<file path="src/rtl/phy_defs.sv">
// Shared PHY definitions: K-characters, lock threshold and the RX state encoding.
// The TX serializer imports the same package.
package phy_defs;

  localparam logic [7:0]  COM         = 8'hBC;
  localparam logic [7:0]  IDL         = 8'h7C;
  localparam int unsigned BC_LOCK_DEF = 4;

  typedef enum logic [1:0] {
    ST_SEARCH = 2'd0,
    ST_ALIGN  = 2'd1,
    ST_ACTIVE = 2'd2
  } rx_state_e;

endpackage

</file>
<file path="src/rtl/phy_rx_shifter.sv">
// Serial-in shift register plus the bit counter that marks aligned byte boundaries.
module phy_rx_shifter
  import phy_defs::*;
(
  input  logic       clk_32f,
  input  logic       reset,
  input  logic       data_in,
  input  rx_state_e  state,
  input  logic       sync_load,
  output logic [7:0] sr,
  output logic       byte_ready
);

  logic [7:0] sr_q, sr_d;
  logic [2:0] bitcnt_q, bitcnt_d;
  logic       byte_ready_q, byte_ready_d;

  always_comb begin
    sr_d         = {data_in, sr_q[7:1]};
    bitcnt_d     = bitcnt_q;
    byte_ready_d = 1'b0;
    // The edge that leaves SEARCH already shifts in bit 0 of the next byte,
    // so the count starts at one to keep byte_ready on the true boundary.
    if (sync_load) begin
      bitcnt_d = 3'd1;
    end else if (state != ST_SEARCH) begin
      bitcnt_d     = bitcnt_q + 3'd1;
      byte_ready_d = (bitcnt_q == 3'd7);
    end
  end

  always_ff @(posedge clk_32f or negedge reset) begin
    if (!reset) begin
      sr_q         <= 8'h00;
      bitcnt_q     <= 3'd0;
      byte_ready_q <= 1'b0;
    end else begin
      sr_q         <= sr_d;
      bitcnt_q     <= bitcnt_d;
      byte_ready_q <= byte_ready_d;
    end
  end

  assign sr         = sr_q;
  assign byte_ready = byte_ready_q;

endmodule

</file>
<file path="src/rtl/phy_rx_serial_parallel.sv">
// PHY RX deserializer: hunts for COM alignment, locks after BC_LOCK aligned COMs,
// then delivers bytes with valid/strobe/idle qualifiers.
//
// state  | meaning
// SEARCH | sliding-window hunt for COM at any bit phase
// ALIGN  | counting consecutive aligned COMs toward lock
// ACTIVE | locked; alignment fixed until reset, bytes delivered
module phy_rx_serial_parallel
  import phy_defs::*;
#(
  parameter int unsigned BC_LOCK = BC_LOCK_DEF
) (
  input  logic       clk_32f,
  input  logic       reset,
  input  logic       data_in,
  output logic [7:0] data_out,
  output logic       valid_out,
  output logic       byte_strobe,
  output logic       active,
  output logic       idle_out
);

  localparam logic [3:0] LOCK_CNT = 4'(BC_LOCK);

  rx_state_e  state_q, state_d;
  logic [3:0] bc_cnt_q, bc_cnt_d;
  logic [7:0] data_q, data_d;
  logic       valid_q, valid_d;
  logic       strobe_q, strobe_d;
  logic       active_q, active_d;
  logic       idle_q, idle_d;
  logic       sync_load;
  logic [7:0] sr;
  logic       byte_ready;

  phy_rx_shifter u_shifter (
    .clk_32f    (clk_32f),
    .reset      (reset),
    .data_in    (data_in),
    .state      (state_q),
    .sync_load  (sync_load),
    .sr         (sr),
    .byte_ready (byte_ready)
  );

  always_comb begin
    state_d   = state_q;
    bc_cnt_d  = bc_cnt_q;
    data_d    = data_q;
    valid_d   = valid_q;
    idle_d    = idle_q;
    strobe_d  = 1'b0;
    sync_load = 1'b0;
    active_d  = (state_q == ST_ACTIVE);
    unique case (state_q)
      ST_SEARCH: begin
        if (sr == COM) begin
          sync_load = 1'b1;
          bc_cnt_d  = 4'd1;
          state_d   = (LOCK_CNT == 4'd1) ? ST_ACTIVE : ST_ALIGN;
        end
      end
      ST_ALIGN: begin
        if (byte_ready) begin
          if (sr == COM) begin
            if (bc_cnt_q >= LOCK_CNT - 4'd1) begin
              bc_cnt_d = LOCK_CNT;
              state_d  = ST_ACTIVE;
            end else begin
              bc_cnt_d = bc_cnt_q + 4'd1;
            end
          end else begin
            bc_cnt_d = 4'd0;
            state_d  = ST_SEARCH;
          end
        end
      end
      ST_ACTIVE: begin
        if (byte_ready) begin
          strobe_d = 1'b1;
          if (sr == COM) begin
            valid_d = 1'b0;
            idle_d  = 1'b0;
          end else if (sr == IDL) begin
            valid_d = 1'b0;
            idle_d  = 1'b1;
          end else begin
            data_d  = sr;
            valid_d = 1'b1;
            idle_d  = 1'b0;
          end
        end
      end
      default: state_d = ST_SEARCH;
    endcase
  end

  always_ff @(posedge clk_32f or negedge reset) begin
    if (!reset) begin
      state_q  <= ST_SEARCH;
      bc_cnt_q <= 4'd0;
      data_q   <= 8'h00;
      valid_q  <= 1'b0;
      strobe_q <= 1'b0;
      active_q <= 1'b0;
      idle_q   <= 1'b0;
    end else begin
      state_q  <= state_d;
      bc_cnt_q <= bc_cnt_d;
      data_q   <= data_d;
      valid_q  <= valid_d;
      strobe_q <= strobe_d;
      active_q <= active_d;
      idle_q   <= idle_d;
    end
  end

  assign data_out    = data_q;
  assign valid_out   = valid_q;
  assign byte_strobe = strobe_q;
  assign active      = active_q;
  assign idle_out    = idle_q;

endmodule
</file>
<file path="config.mk">
export PLATFORM = ihp-sg13g2
export DESIGN_NAME = phy_rx_serial_parallel
export DESIGN_NICKNAME = d
export VERILOG_FILES = /design/src/rtl/phy_defs.sv /design/src/rtl/phy_rx_shifter.sv /design/src/rtl/phy_rx_serial_parallel.sv
export SDC_FILE = /design/constraint.sdc
export NUM_CORES = 1
export LEC_CHECK = 0
export BUFFER_PORTS_ARGS = -buffer_cell sg13g2_buf_2
export CORE_MARGIN = 20
export CORE_UTILIZATION = 50
export DETAILED_ROUTE_END_ITERATION = 8
export PLACE_DENSITY = 0.76
export SYNTH_ARGS = -nofsm -noshare
export SYNTH_HDL_FRONTEND = slang
export SYNTH_SLANG_ARGS = --single-unit
</file>
<file path="constraint.sdc">
create_clock -name clk_32f -period 1.1 [get_ports clk_32f]
set_clock_uncertainty 0.2 [all_clocks]
set_input_delay 0.165 -clock clk_32f [delete_from_list [all_inputs] [get_ports clk_32f]]
set_output_delay 0.165 -clock clk_32f [all_outputs]
set_load 0.1 [all_outputs]
</file>
==> results of run 1 <==
==> per-stage QoR <==
stage	setup WS, ps	setup TNS [ps]
floorplan	12.50	0
global placement	15.65	0
detailed placement	-22.93	-45.78
CTS	-21.87	-74.07
global route	-72.40	-684.4
finish	-28.79	-122.4
==> placed cells by master (no fill, tap or decap) <==
cell / count
dfrbpq_1: 28
nand2_2: 2
inv_1: 11
a21oi_1: 7
nor2_1: 6
or2_1: 2
nand2b_1: 2
nand3b_1: 2
nand2_1: 6
a21o_1: 4
dlygate4sd3_1: 2
a21oi_2: 1
mux2_1: 5
nand3_1: 6
buf_8: 1
buf_2: 28
a22oi_1: 3
and4_2: 1
and3_1: 1
xor2_1: 1
buf_1: 15
dfrbpq_2: 1
nand4_1: 2
buf_4: 5
nor4_2: 1
nor2b_1: 3
o21ai_1: 8
and2_2: 1
nor2_2: 1
nor3_2: 2
==> how the worst min path moves through the flow <==
stage                          startpoint               to  slack (ps)  cells past startpoint
after floorplan                   data_in  u_shifter.sr[7]          -3                      0
after global placement    u_shifter.sr[1]  u_shifter.sr[0]          20                      0
after detailed placement  u_shifter.sr[1]  u_shifter.sr[0]          20                      0
after CTS                 u_shifter.sr[1]  u_shifter.sr[0]          40                      0
after global routing      u_shifter.sr[1]  u_shifter.sr[0]          60                      0
final                     u_shifter.sr[1]  u_shifter.sr[0]          40                      0
==> flip-flops by register name (all words and copies together) (netlist names) <==
signal / flops
byte_strobe: 1
data_out: 8
u_shifter.sr: 8
state_q: 2
valid_out: 1
bc_cnt_q: 3
u_shifter.byte_ready: 1
idle_out: 1
active: 1
u_shifter.bitcnt_q: 3
==> final cells by class <==
| class | count | area, um^2 | area share [%] |
|---|---|---|---|
| Sequential cell | 29 | 1422 | 52.83 |
| Multi-Input combinational cell | 67 | 718.5 | 26.68 |
| Timing Repair Buffer | 42 | 410.1 | 15.23 |
| Clock buffer | 9 | 81.65 | 3.032 |
| Inverter | 8 | 43.55 | 1.617 |
| Clock inverter | 3 | 16.33 | 0.6065 |
==> routing by layer <==
metal / GRT usage, % / routed length (um) / vias up
Metal1: - / - / 492
Metal2: 14.41 / 2060 / 431
Metal4: 0 / 99 / 0
Metal5: 0 / 0 / -
Metal3: 7.339 / 1526 / 26
==> cell families after synthesis <==
logic type	Yosys count	share of synthesized area, %
compound gates	23	10.80
mux	5	4.188
xor+xnor	1	0.6701
flops	29	65.58
buf+inv	9	2.429
simple gates	38	16.33
==> worst max-delay path, cell delays in order, from the launching register on <==
cell      delay [ps]
dfrbpq_1         190
and4_2           200
buf_2             90
and3_1           130
o21ai_1           80
a21o_1           130
==> power by group <==
group	internal, mW	total (mW)	switching (mW)
clock network	0.168	0.410	0.242
registers	1.52	1.55	0.0377
logic	0.0832	0.171	0.0882
total	1.77	2.14	0.368
==> repair_timing <==
item,in CTS,in global routing
setup endpoints to repair,9,17
endpoints found under the hold margin,6,0
resized for setup,3,12
hold buffers,2,0
pin swaps,5,5
setup buffers,3,4
==> summary.txt, run 1 <==
Floorplan
  • Tap cells: 0
  • I/O pins: 15
  • Starting density of the core: 54.87%
  • DIE HEIGHT: 105.8 um
  • DIE AREA: 0.01120 mm^2
  • Core area: 0.003948 mm^2
  • Die span in x: 105.8 um
  • Rows: 16

Finish
  • FILL cells: 189
  • Area delta synth->final: 24.29%
  • Post-route insts no fill: 158
  • Fin util: 68.20%
  • Fin area: 0.002693 mm^2
  • Share of post-route cells with drive strength above 1: 27.85%
  • Diodes inserted: 0
  • Nets@finish: 160

Synthesis
  • Synthesized area: 0.002166 mm^2
  • Largest cells by area after synthesis: dfrbpq_1, mux2_1, o21ai_1, a21oi_1, nand2_1
  • Post-Synthesis Cells: 105
  • Top post-synthesis cells by count: dfrbpq_1, inv_1, nand2_1, o21ai_1, a21oi_1
  • Mean Syn Cell Area: 20.63 um^2
  • Yosys warns: 1
  • Post-synth net total: 108
  • Register area share after synthesis: 65.58%
  • Post-synth cell types: 25
  • Most common cell in the netlist: dfrbpq_1
  • #FFs+latches synth: 29
  • Cell taking the most area after synthesis: dfrbpq_1
  • Post-synth top area share: 65.58%
  • Primary FF master, synth: dfrbpq_1

Critical path
  • CP Launch Point: u_shifter.sr[2]
  • Crit. End Element: flop
  • Worst R2R Setup Slack: -30 ps
  • Arrival time of the worst setup path: 1050 ps
  • Worst Setup Path Type: reg -> reg
  • Crit Path Max Fanout: 3
  • CP endpoint: bc_cnt_q[2]
  • Worst Setup Start Kind: flop
  • Depth of the most critical reg-to-reg path: 5
  • Reg2reg start: u_shifter.sr[2]
  • Worst Path Required: 1020 ps
  • End of the worst register-to-register path: bc_cnt_q[2]

Placement
  • DP Cell Count: 137
  • # port buffers: 14
  • GP Congestion: 0.4782
  • Hpwl dp: 2630 um
  • Cell Area, Placed: 0.002435 mm^2

Timing
  • Max-fanout violation count: 0
  • Max_slew headroom: 91.02%
  • Worst hold margin: 36.23 ps
  • Setup ws final: -28.79 ps
  • # setup viols final: 7
  • Final Max Tran Viols: 0
  • Final Critical Period: 1129 ps
  • Slew of the pin with the lowest slew margin: 225.1 ps
  • Fin. Hold Viols: 0
  • Fmax: 885.9 MHz
  • Final critical-path share of the clock period: 102.6%
  • RSZ-0062 raised after global routing: true

Detailed routing
  • Total Wirelength: 3685 um
  • Routed wire per std cell: 23.32 um
  • Initial DRC count: 72
  • DR vias/cell: 6.006
  • Post-route ant nets: 0
  • DRT Pass-1 Iters: 4
  • Number of remaining DRC errors: 0
  • Vias post-DR: 949

Clock tree
  • Clock Tree Root: buf_2
  • H-tree depth: 3
  • Worst-Skew Late Latency: 240 ps
  • CTS clk-pin slew, worst paths: 50 ps
  • Clock Tree Buf Depth: 2
  • CTS buffer count: 9
  • CTS tree: built
  • CTS Sinks: 29

Power
  • Peak VDD IR: 5.865 mV
  • Pwr dens: 793.2 mW/mm^2
  • Power Total: 2.136 mW
  • Static leakage: 94.94 nW

Min path
  • Worst hold-check path type: reg -> reg

Global route
  • Grt total ovfl: 0
  • Vias in the first global route: 967
  • Initial antenna violation count: 0
  • Global-route wire length before repair: 5990 um
  • Pin count of the biggest net entering global routing: 9
  • GRT Total Usage: 5.202%

Flow run
  • Max-cap violations: 0

Outcome
  • Status: finished, violations left
  • Failing checks: negative setup slack
Note: power is estimated with default switching activity, not from simulation.
==> run 2, diff against run 1 <==
--- a/config.mk
+++ b/config.mk
@@ -5,9 +5,11 @@
 export SDC_FILE = /design/constraint.sdc
 export NUM_CORES = 1
 export LEC_CHECK = 0
+export ABC_AREA = 0
 export BUFFER_PORTS_ARGS = -buffer_cell sg13g2_buf_2
 export CORE_MARGIN = 20
 export CORE_UTILIZATION = 50
+export CTS_BUF_LIST = sg13g2_buf_8 sg13g2_buf_16
 export DETAILED_ROUTE_END_ITERATION = 8
 export PLACE_DENSITY = 0.76
 export SYNTH_ARGS = -nofsm -noshare
==> summary.txt, run 2 (synthesis results as in run 1) <==
Finish
  • Fin util: 70.08%
  • Most frequent cells in the layout: dfrbpq_1, buf_2, buf_1
  • Diodes inserted: 0
  • Area delta synth->final: 27.72%
  • Most common cell after layout, fill and taps aside: dfrbpq_1
  • Share of post-route cells with drive strength above 1: 27.27%
  • Nets@finish: 156

Floorplan
  • I/O pins: 15
  • Starting density of the core: 54.87%
  • DIE AREA: 0.01120 mm^2
  • Core area: 0.003948 mm^2
  • Tap cells: 0
  • Rows: 16
  • Die span in x: 105.8 um
  • DIE HEIGHT: 105.8 um

Placement
  • GP Congestion: 0.4782
  • Hpwl dp: 2630 um
  • # port buffers: 14

Timing
  • Slew of the pin with the lowest slew margin: 227.0 ps
  • Max-fanout violation count: 0
  • Final Critical Period: 1124 ps
  • Setup ws final: -24.50 ps
  • Fmax: 889.3 MHz
  • # setup viols final: 5
  • Final critical-path share of the clock period: 102.2%
  • Final Max Tran Viols: 0
  • Setup_tns: -75.01 ps
  • Max_slew headroom: 90.95%
  • Fin. Hold Viols: 0
  • RSZ-0062 raised after global routing: true

Clock tree
  • CTS Sinks: 29
  • Worst-Skew Late Latency: 170 ps
  • CTS tree: built
  • CTS buffer count: 9
  • Clock Tree Root: buf_8
  • CTS clk-pin slew, worst paths: 30 ps
  • Clock Tree Buf Depth: 2
  • H-tree depth: 3

Flow run
  • Max-cap violations: 0

Power
  • Flop pwr share: 59.2%
  • Switching fraction of total power: 16.16%
  • Clock Power Share: 34.4%
  • Internal: 2.221 mW
  • Static leakage: 94.63 nW
  • Gate power share: 6.5%
  • Pwr dens: 957.5 mW/mm^2
  • Peak VDD IR: 11.62 mV
  • NetSw: 0.4282 mW

Detailed routing
  • Routed wire per std cell: 23.99 um
  • Number of remaining DRC errors: 0
  • Post-route ant nets: 0
  • Initial DRC count: 44
  • Vias post-DR: 930
  • Routed length on Metal3: 1536 um
  • Total Wirelength: 3694 um
  • Wl on Metal2: 1986 um
  • Routed wl Metal4: 170 um
  • DRT Pass-1 Iters: 4
  • DR vias/cell: 6.039

Global route
  • GRT Total Usage: 5.136%
  • Vias in the first global route: 948
  • Pin count of the biggest net entering global routing: 9
  • Global-route wire length before repair: 5918 um
  • Initial antenna violation count: 0
  • Grt total ovfl: 0

Outcome
  • Failing checks: negative setup slack
  • Status: finished, violations left

Min path
  • Worst hold-check path type: reg -> reg

Critical path
  • Worst Path Required: 940 ps
  • Worst Setup Path Type: reg -> reg
  • Worst R2R Setup Slack: -20 ps
  • Crit. End Element: flop
  • CP Launch Point: u_shifter.sr[5]
  • Arrival time of the worst setup path: 960 ps
  • End of the worst register-to-register path: data_out[1]
  • Reg2reg start: u_shifter.sr[5]
  • Worst Setup Start Kind: flop
  • CP endpoint: data_out[1]
  • Depth of the most critical reg-to-reg path: 5
  • Crit Path Max Fanout: 6
-- run 2: cell count changes in the layout (fill, tap and decap cells not counted) --
cell and change:
buf_8 +10, buf_2 -8, buf_4 -4, dfrbpq_1 -2, dfrbpq_2 +2, buf_1 -1, dlygate4sd3_1 -1, nand2_1 +1
nand2_2 -1, nor3_1 +1, nor3_2 -1
-- run 2: worst max-delay path, stage by stage (launching register included) --
cell and delay (ps):
dfrbpq_2 180, and4_2 190, and2_2 120, a21oi_2 120
buf_2 110, o21ai_1 80
-- run 2: timing repair --
| action | 4_1_cts | 5_1_grt |
|---|---|---|
| hold buffers | 1 | 0 |
| setup buffers | 0 | 4 |
| resized for setup | 1 | 12 |
| endpoints found under the setup margin | 4 | 15 |
| endpoints found under the hold margin | 1 | 0 |
| pin swaps | 5 | 8 |
-- run 2: worst min-delay path by stage --
stage                    startpoint               endpoint  slack (ps)  cells after the start
detailed placement  u_shifter.sr[1]        u_shifter.sr[0]          20                      0
floorplan                   data_in        u_shifter.sr[7]          -3                      0
finish              u_shifter.sr[1]        u_shifter.sr[0]          30                      0
global placement    u_shifter.sr[1]        u_shifter.sr[0]          20                      0
global route                  reset  u_shifter.bitcnt_q[1]          30                      1
CTS                 u_shifter.sr[1]        u_shifter.sr[0]          30                      0
-- run 2: power groups by stage --
stage / registers [mW] / logic, mW / clock network (mW)
3_3_place_gp: 1.57 / 0.148 / 0
3_5_place_dp: 1.57 / 0.157 / 0
6_report: 1.57 / 0.171 / 0.911
2_1_floorplan: 1.57 / 0.0998 / 0
5_1_grt: 1.58 / 0.188 / 0.968
4_1_cts: 1.56 / 0.159 / 0.924
-- run 2: metal layers --
metal | vias to the layer above | share of wire (%) | global-route usage [%]
Metal1 | 486 | - | -
Metal5 | - | 0 | 0
Metal2 | 416 | 54 | 14.15
Metal3 | 28 | 42 | 7.306
Metal4 | 0 | 4.6 | 0
-- run 2: through the flow --
| step | area, um^2 | hold WS [ps] | power (mW) | setup slack, ps | cells |
|---|---|---|---|---|---|
| CTS | 2682 | 31.20 | 2.646 | -11.82 | 150 |
| detailed placement | 2435 | 24.80 | 1.729 | -22.93 | 137 |
| global route | 2767 | 31.81 | 2.732 | -85.75 | 154 |
| floorplan | 2166 | -2.770 | 1.671 | 12.50 | 105 |
| finish | 2767 | 29.03 | 2.649 | -24.50 | 154 |
| global placement | 2435 | 20.78 | 1.717 | 15.65 | 137 |
-- run 2: area by class of cell --
type | instances | area (um^2)
clock inverter | 3 | 16.33
clock buffer | 9 | 212.3
sequential | 29 | 1426
timing repair buffer | 38 | 361.1
fill | 179 | 1181
inverter | 8 | 43.55
multi-input combinational | 67 | 707.6
==> run 3, diff against run 2 <==
--- a/config.mk
+++ b/config.mk
@@ -8,10 +8,10 @@
 export ABC_AREA = 0
 export BUFFER_PORTS_ARGS = -buffer_cell sg13g2_buf_2
 export CORE_MARGIN = 20
-export CORE_UTILIZATION = 50
-export CTS_BUF_LIST = sg13g2_buf_8 sg13g2_buf_16
+export CORE_UTILIZATION = 39
+export CTS_BUF_LIST = sg13g2_buf_8
 export DETAILED_ROUTE_END_ITERATION = 8
-export PLACE_DENSITY = 0.76
+export SETUP_SLACK_MARGIN = 0.15
 export SYNTH_ARGS = -nofsm -noshare
 export SYNTH_HDL_FRONTEND = slang
 export SYNTH_SLANG_ARGS = --single-unit
==> summary.txt, run 3 (synthesis results as in run 1) <==
Outcome
  • Status: finished, violations left
  • Failing checks: negative setup slack

Critical path
  • Worst Path Required: 950 ps
  • Crit Path Max Fanout: 4
  • Worst Setup Path Type: reg -> reg
  • Arrival time of the worst setup path: 970 ps
  • Crit. End Element: flop
  • Worst Setup Start Kind: flop

Finish
  • Nets@finish: 161
  • Fin area: 0.002956 mm^2
  • Area delta synth->final: 36.43%
  • Fin util: 55.67%
  • Most frequent cells in the layout: dfrbpq_1, buf_1, inv_1, buf_8, buf_4
  • Diodes inserted: 0
  • Most common cell after layout, fill and taps aside: dfrbpq_1
  • Share of post-route cells with drive strength above 1: 31.90%

Detailed routing
  • Total Wirelength: 3539 um
  • Routed wire per std cell: 21.71 um
  • Number of remaining DRC errors: 0
  • Wl on Metal2: 1996 um
  • Routed wl Metal4: 88 um
  • Routed length on Metal3: 1454 um
  • Initial DRC count: 36
  • Vias post-DR: 941
  • Post-route ant nets: 0
  • DRT Pass-1 Iters: 4
  • DR vias/cell: 5.773

Global route
  • Pin count of the biggest net entering global routing: 9
  • Initial antenna violation count: 0
  • Global-route wire length before repair: 5774 um
  • Grt total ovfl: 0
  • GRT Total Usage: 4.282%
  • Vias in the first global route: 935

Clock tree
  • CTS tree: built
  • CTS buffer count: 9
  • CTS Sinks: 29
  • Clock Tree Buf Depth: 2
  • H-tree depth: 3
  • Clock Tree Root: buf_8
  • CTS clk-pin slew, worst paths: 20 ps
  • Worst-Skew Late Latency: 170 ps

Floorplan
  • Tap cells: 0
  • Die span in x: 114.5 um
  • Rows: 19
  • DIE HEIGHT: 114.5 um
  • Starting density of the core: 40.81%
  • DIE AREA: 0.01312 mm^2
  • Core area: 0.005309 mm^2
  • I/O pins: 15

Timing
  • Final critical-path share of the clock period: 101.7%
  • Fmax: 894.1 MHz
  • # setup viols final: 4
  • Slew of the pin with the lowest slew margin: 214.7 ps
  • RSZ-0062 raised after global routing: true
  • Final Critical Period: 1118 ps
  • Max-fanout violation count: 0
  • Max_slew headroom: 91.44%
  • Fin. Hold Viols: 0
  • Final Max Tran Viols: 0
  • Setup ws final: -18.47 ps

Placement
  • Cell Area, Placed: 0.002464 mm^2
  • Hpwl dp: 2622 um
  • # port buffers: 14
  • Pre-CTS setup slack: -38.37 ps
  • GP Congestion: 0.4712

Power
  • Static leakage: 171.2 nW
  • Pwr dens: 908.6 mW/mm^2
  • Peak VDD IR: 5.024 mV

Min path
  • Worst hold-check path type: reg -> reg

Flow run
  • Max-cap violations: 0
[run 3: changes by cell type in the layout (fill, tap and decap cells not counted), sizes merged]
| cell | delta |
|---|---|
| buf | +5 |
| inv | +4 |
[run 3: worst max-delay path: stages (launching register included)]
cell and delay (ps):
dfrbpq_2 180, and4_2 200, and2_2 120, a21oi_2 80, buf_8 100, mux2_1 130
[run 3: final timing paths]
path                                 start               endpoint  slack [ps]  depth (start not counted)
min in group asynchronous            reset  u_shifter.bitcnt_q[0]          50                          2
max reg2reg                u_shifter.sr[2]            data_out[5]         -20                          5
min                        u_shifter.sr[1]        u_shifter.sr[0]          30                          0
max in group asynchronous            reset               idle_out         440                          3
max                        u_shifter.sr[2]            data_out[5]         -20                          5
min reg2reg                u_shifter.sr[1]        u_shifter.sr[0]          30                          0
[run 3: stage by stage]
step,hold WS [ps],TNS [ps],power [mW],cells
6_report,33.80,-51.91,2.686,163
5_1_grt,42.85,-458.5,2.782,163
4_1_cts,35.15,-40.48,2.686,160
3_5_place_dp,27.94,-53.90,1.737,138
3_3_place_gp,18.87,0,1.725,138
2_1_floorplan,-2.770,0,1.674,105
[run 3: power breakdown]
| group | internal, mW | switching, mW | total, mW |
|---|---|---|---|
| Clock | 0.617 | 0.315 | 0.932 |
| Combinational | 0.0945 | 0.0944 | 0.189 |
| Sequential | 1.53 | 0.0355 | 1.56 |
[run 3: cell type report]
class / count / area, um^2
fillers: 277 / 2353
clock inverters: 7 / 38.10
clock buffers: 9 / 212.3
multi-input cells: 67 / 729.4
repair buffers: 43 / 500.8
inverters: 8 / 45.36
flip-flops and latches: 29 / 1430
[run 3: layer usage]
metal | global-route usage [%] | up-vias | share of wire, %
Metal1 | - | 505 | -
Metal2 | 11.48 | 411 | 56
Metal3 | 6.310 | 25 | 41
Metal4 | 0 | 0 | 2.5
Metal5 | 0 | - | 0
[run 3: repair_timing]
action                                  4_1_cts  5_1_grt
endpoints found under the setup margin       22       24
resized for setup                            14       15
hold buffers                                  1        0
endpoints found under the hold margin         1        0
pin swaps                                     5        8
setup buffers                                 5        3
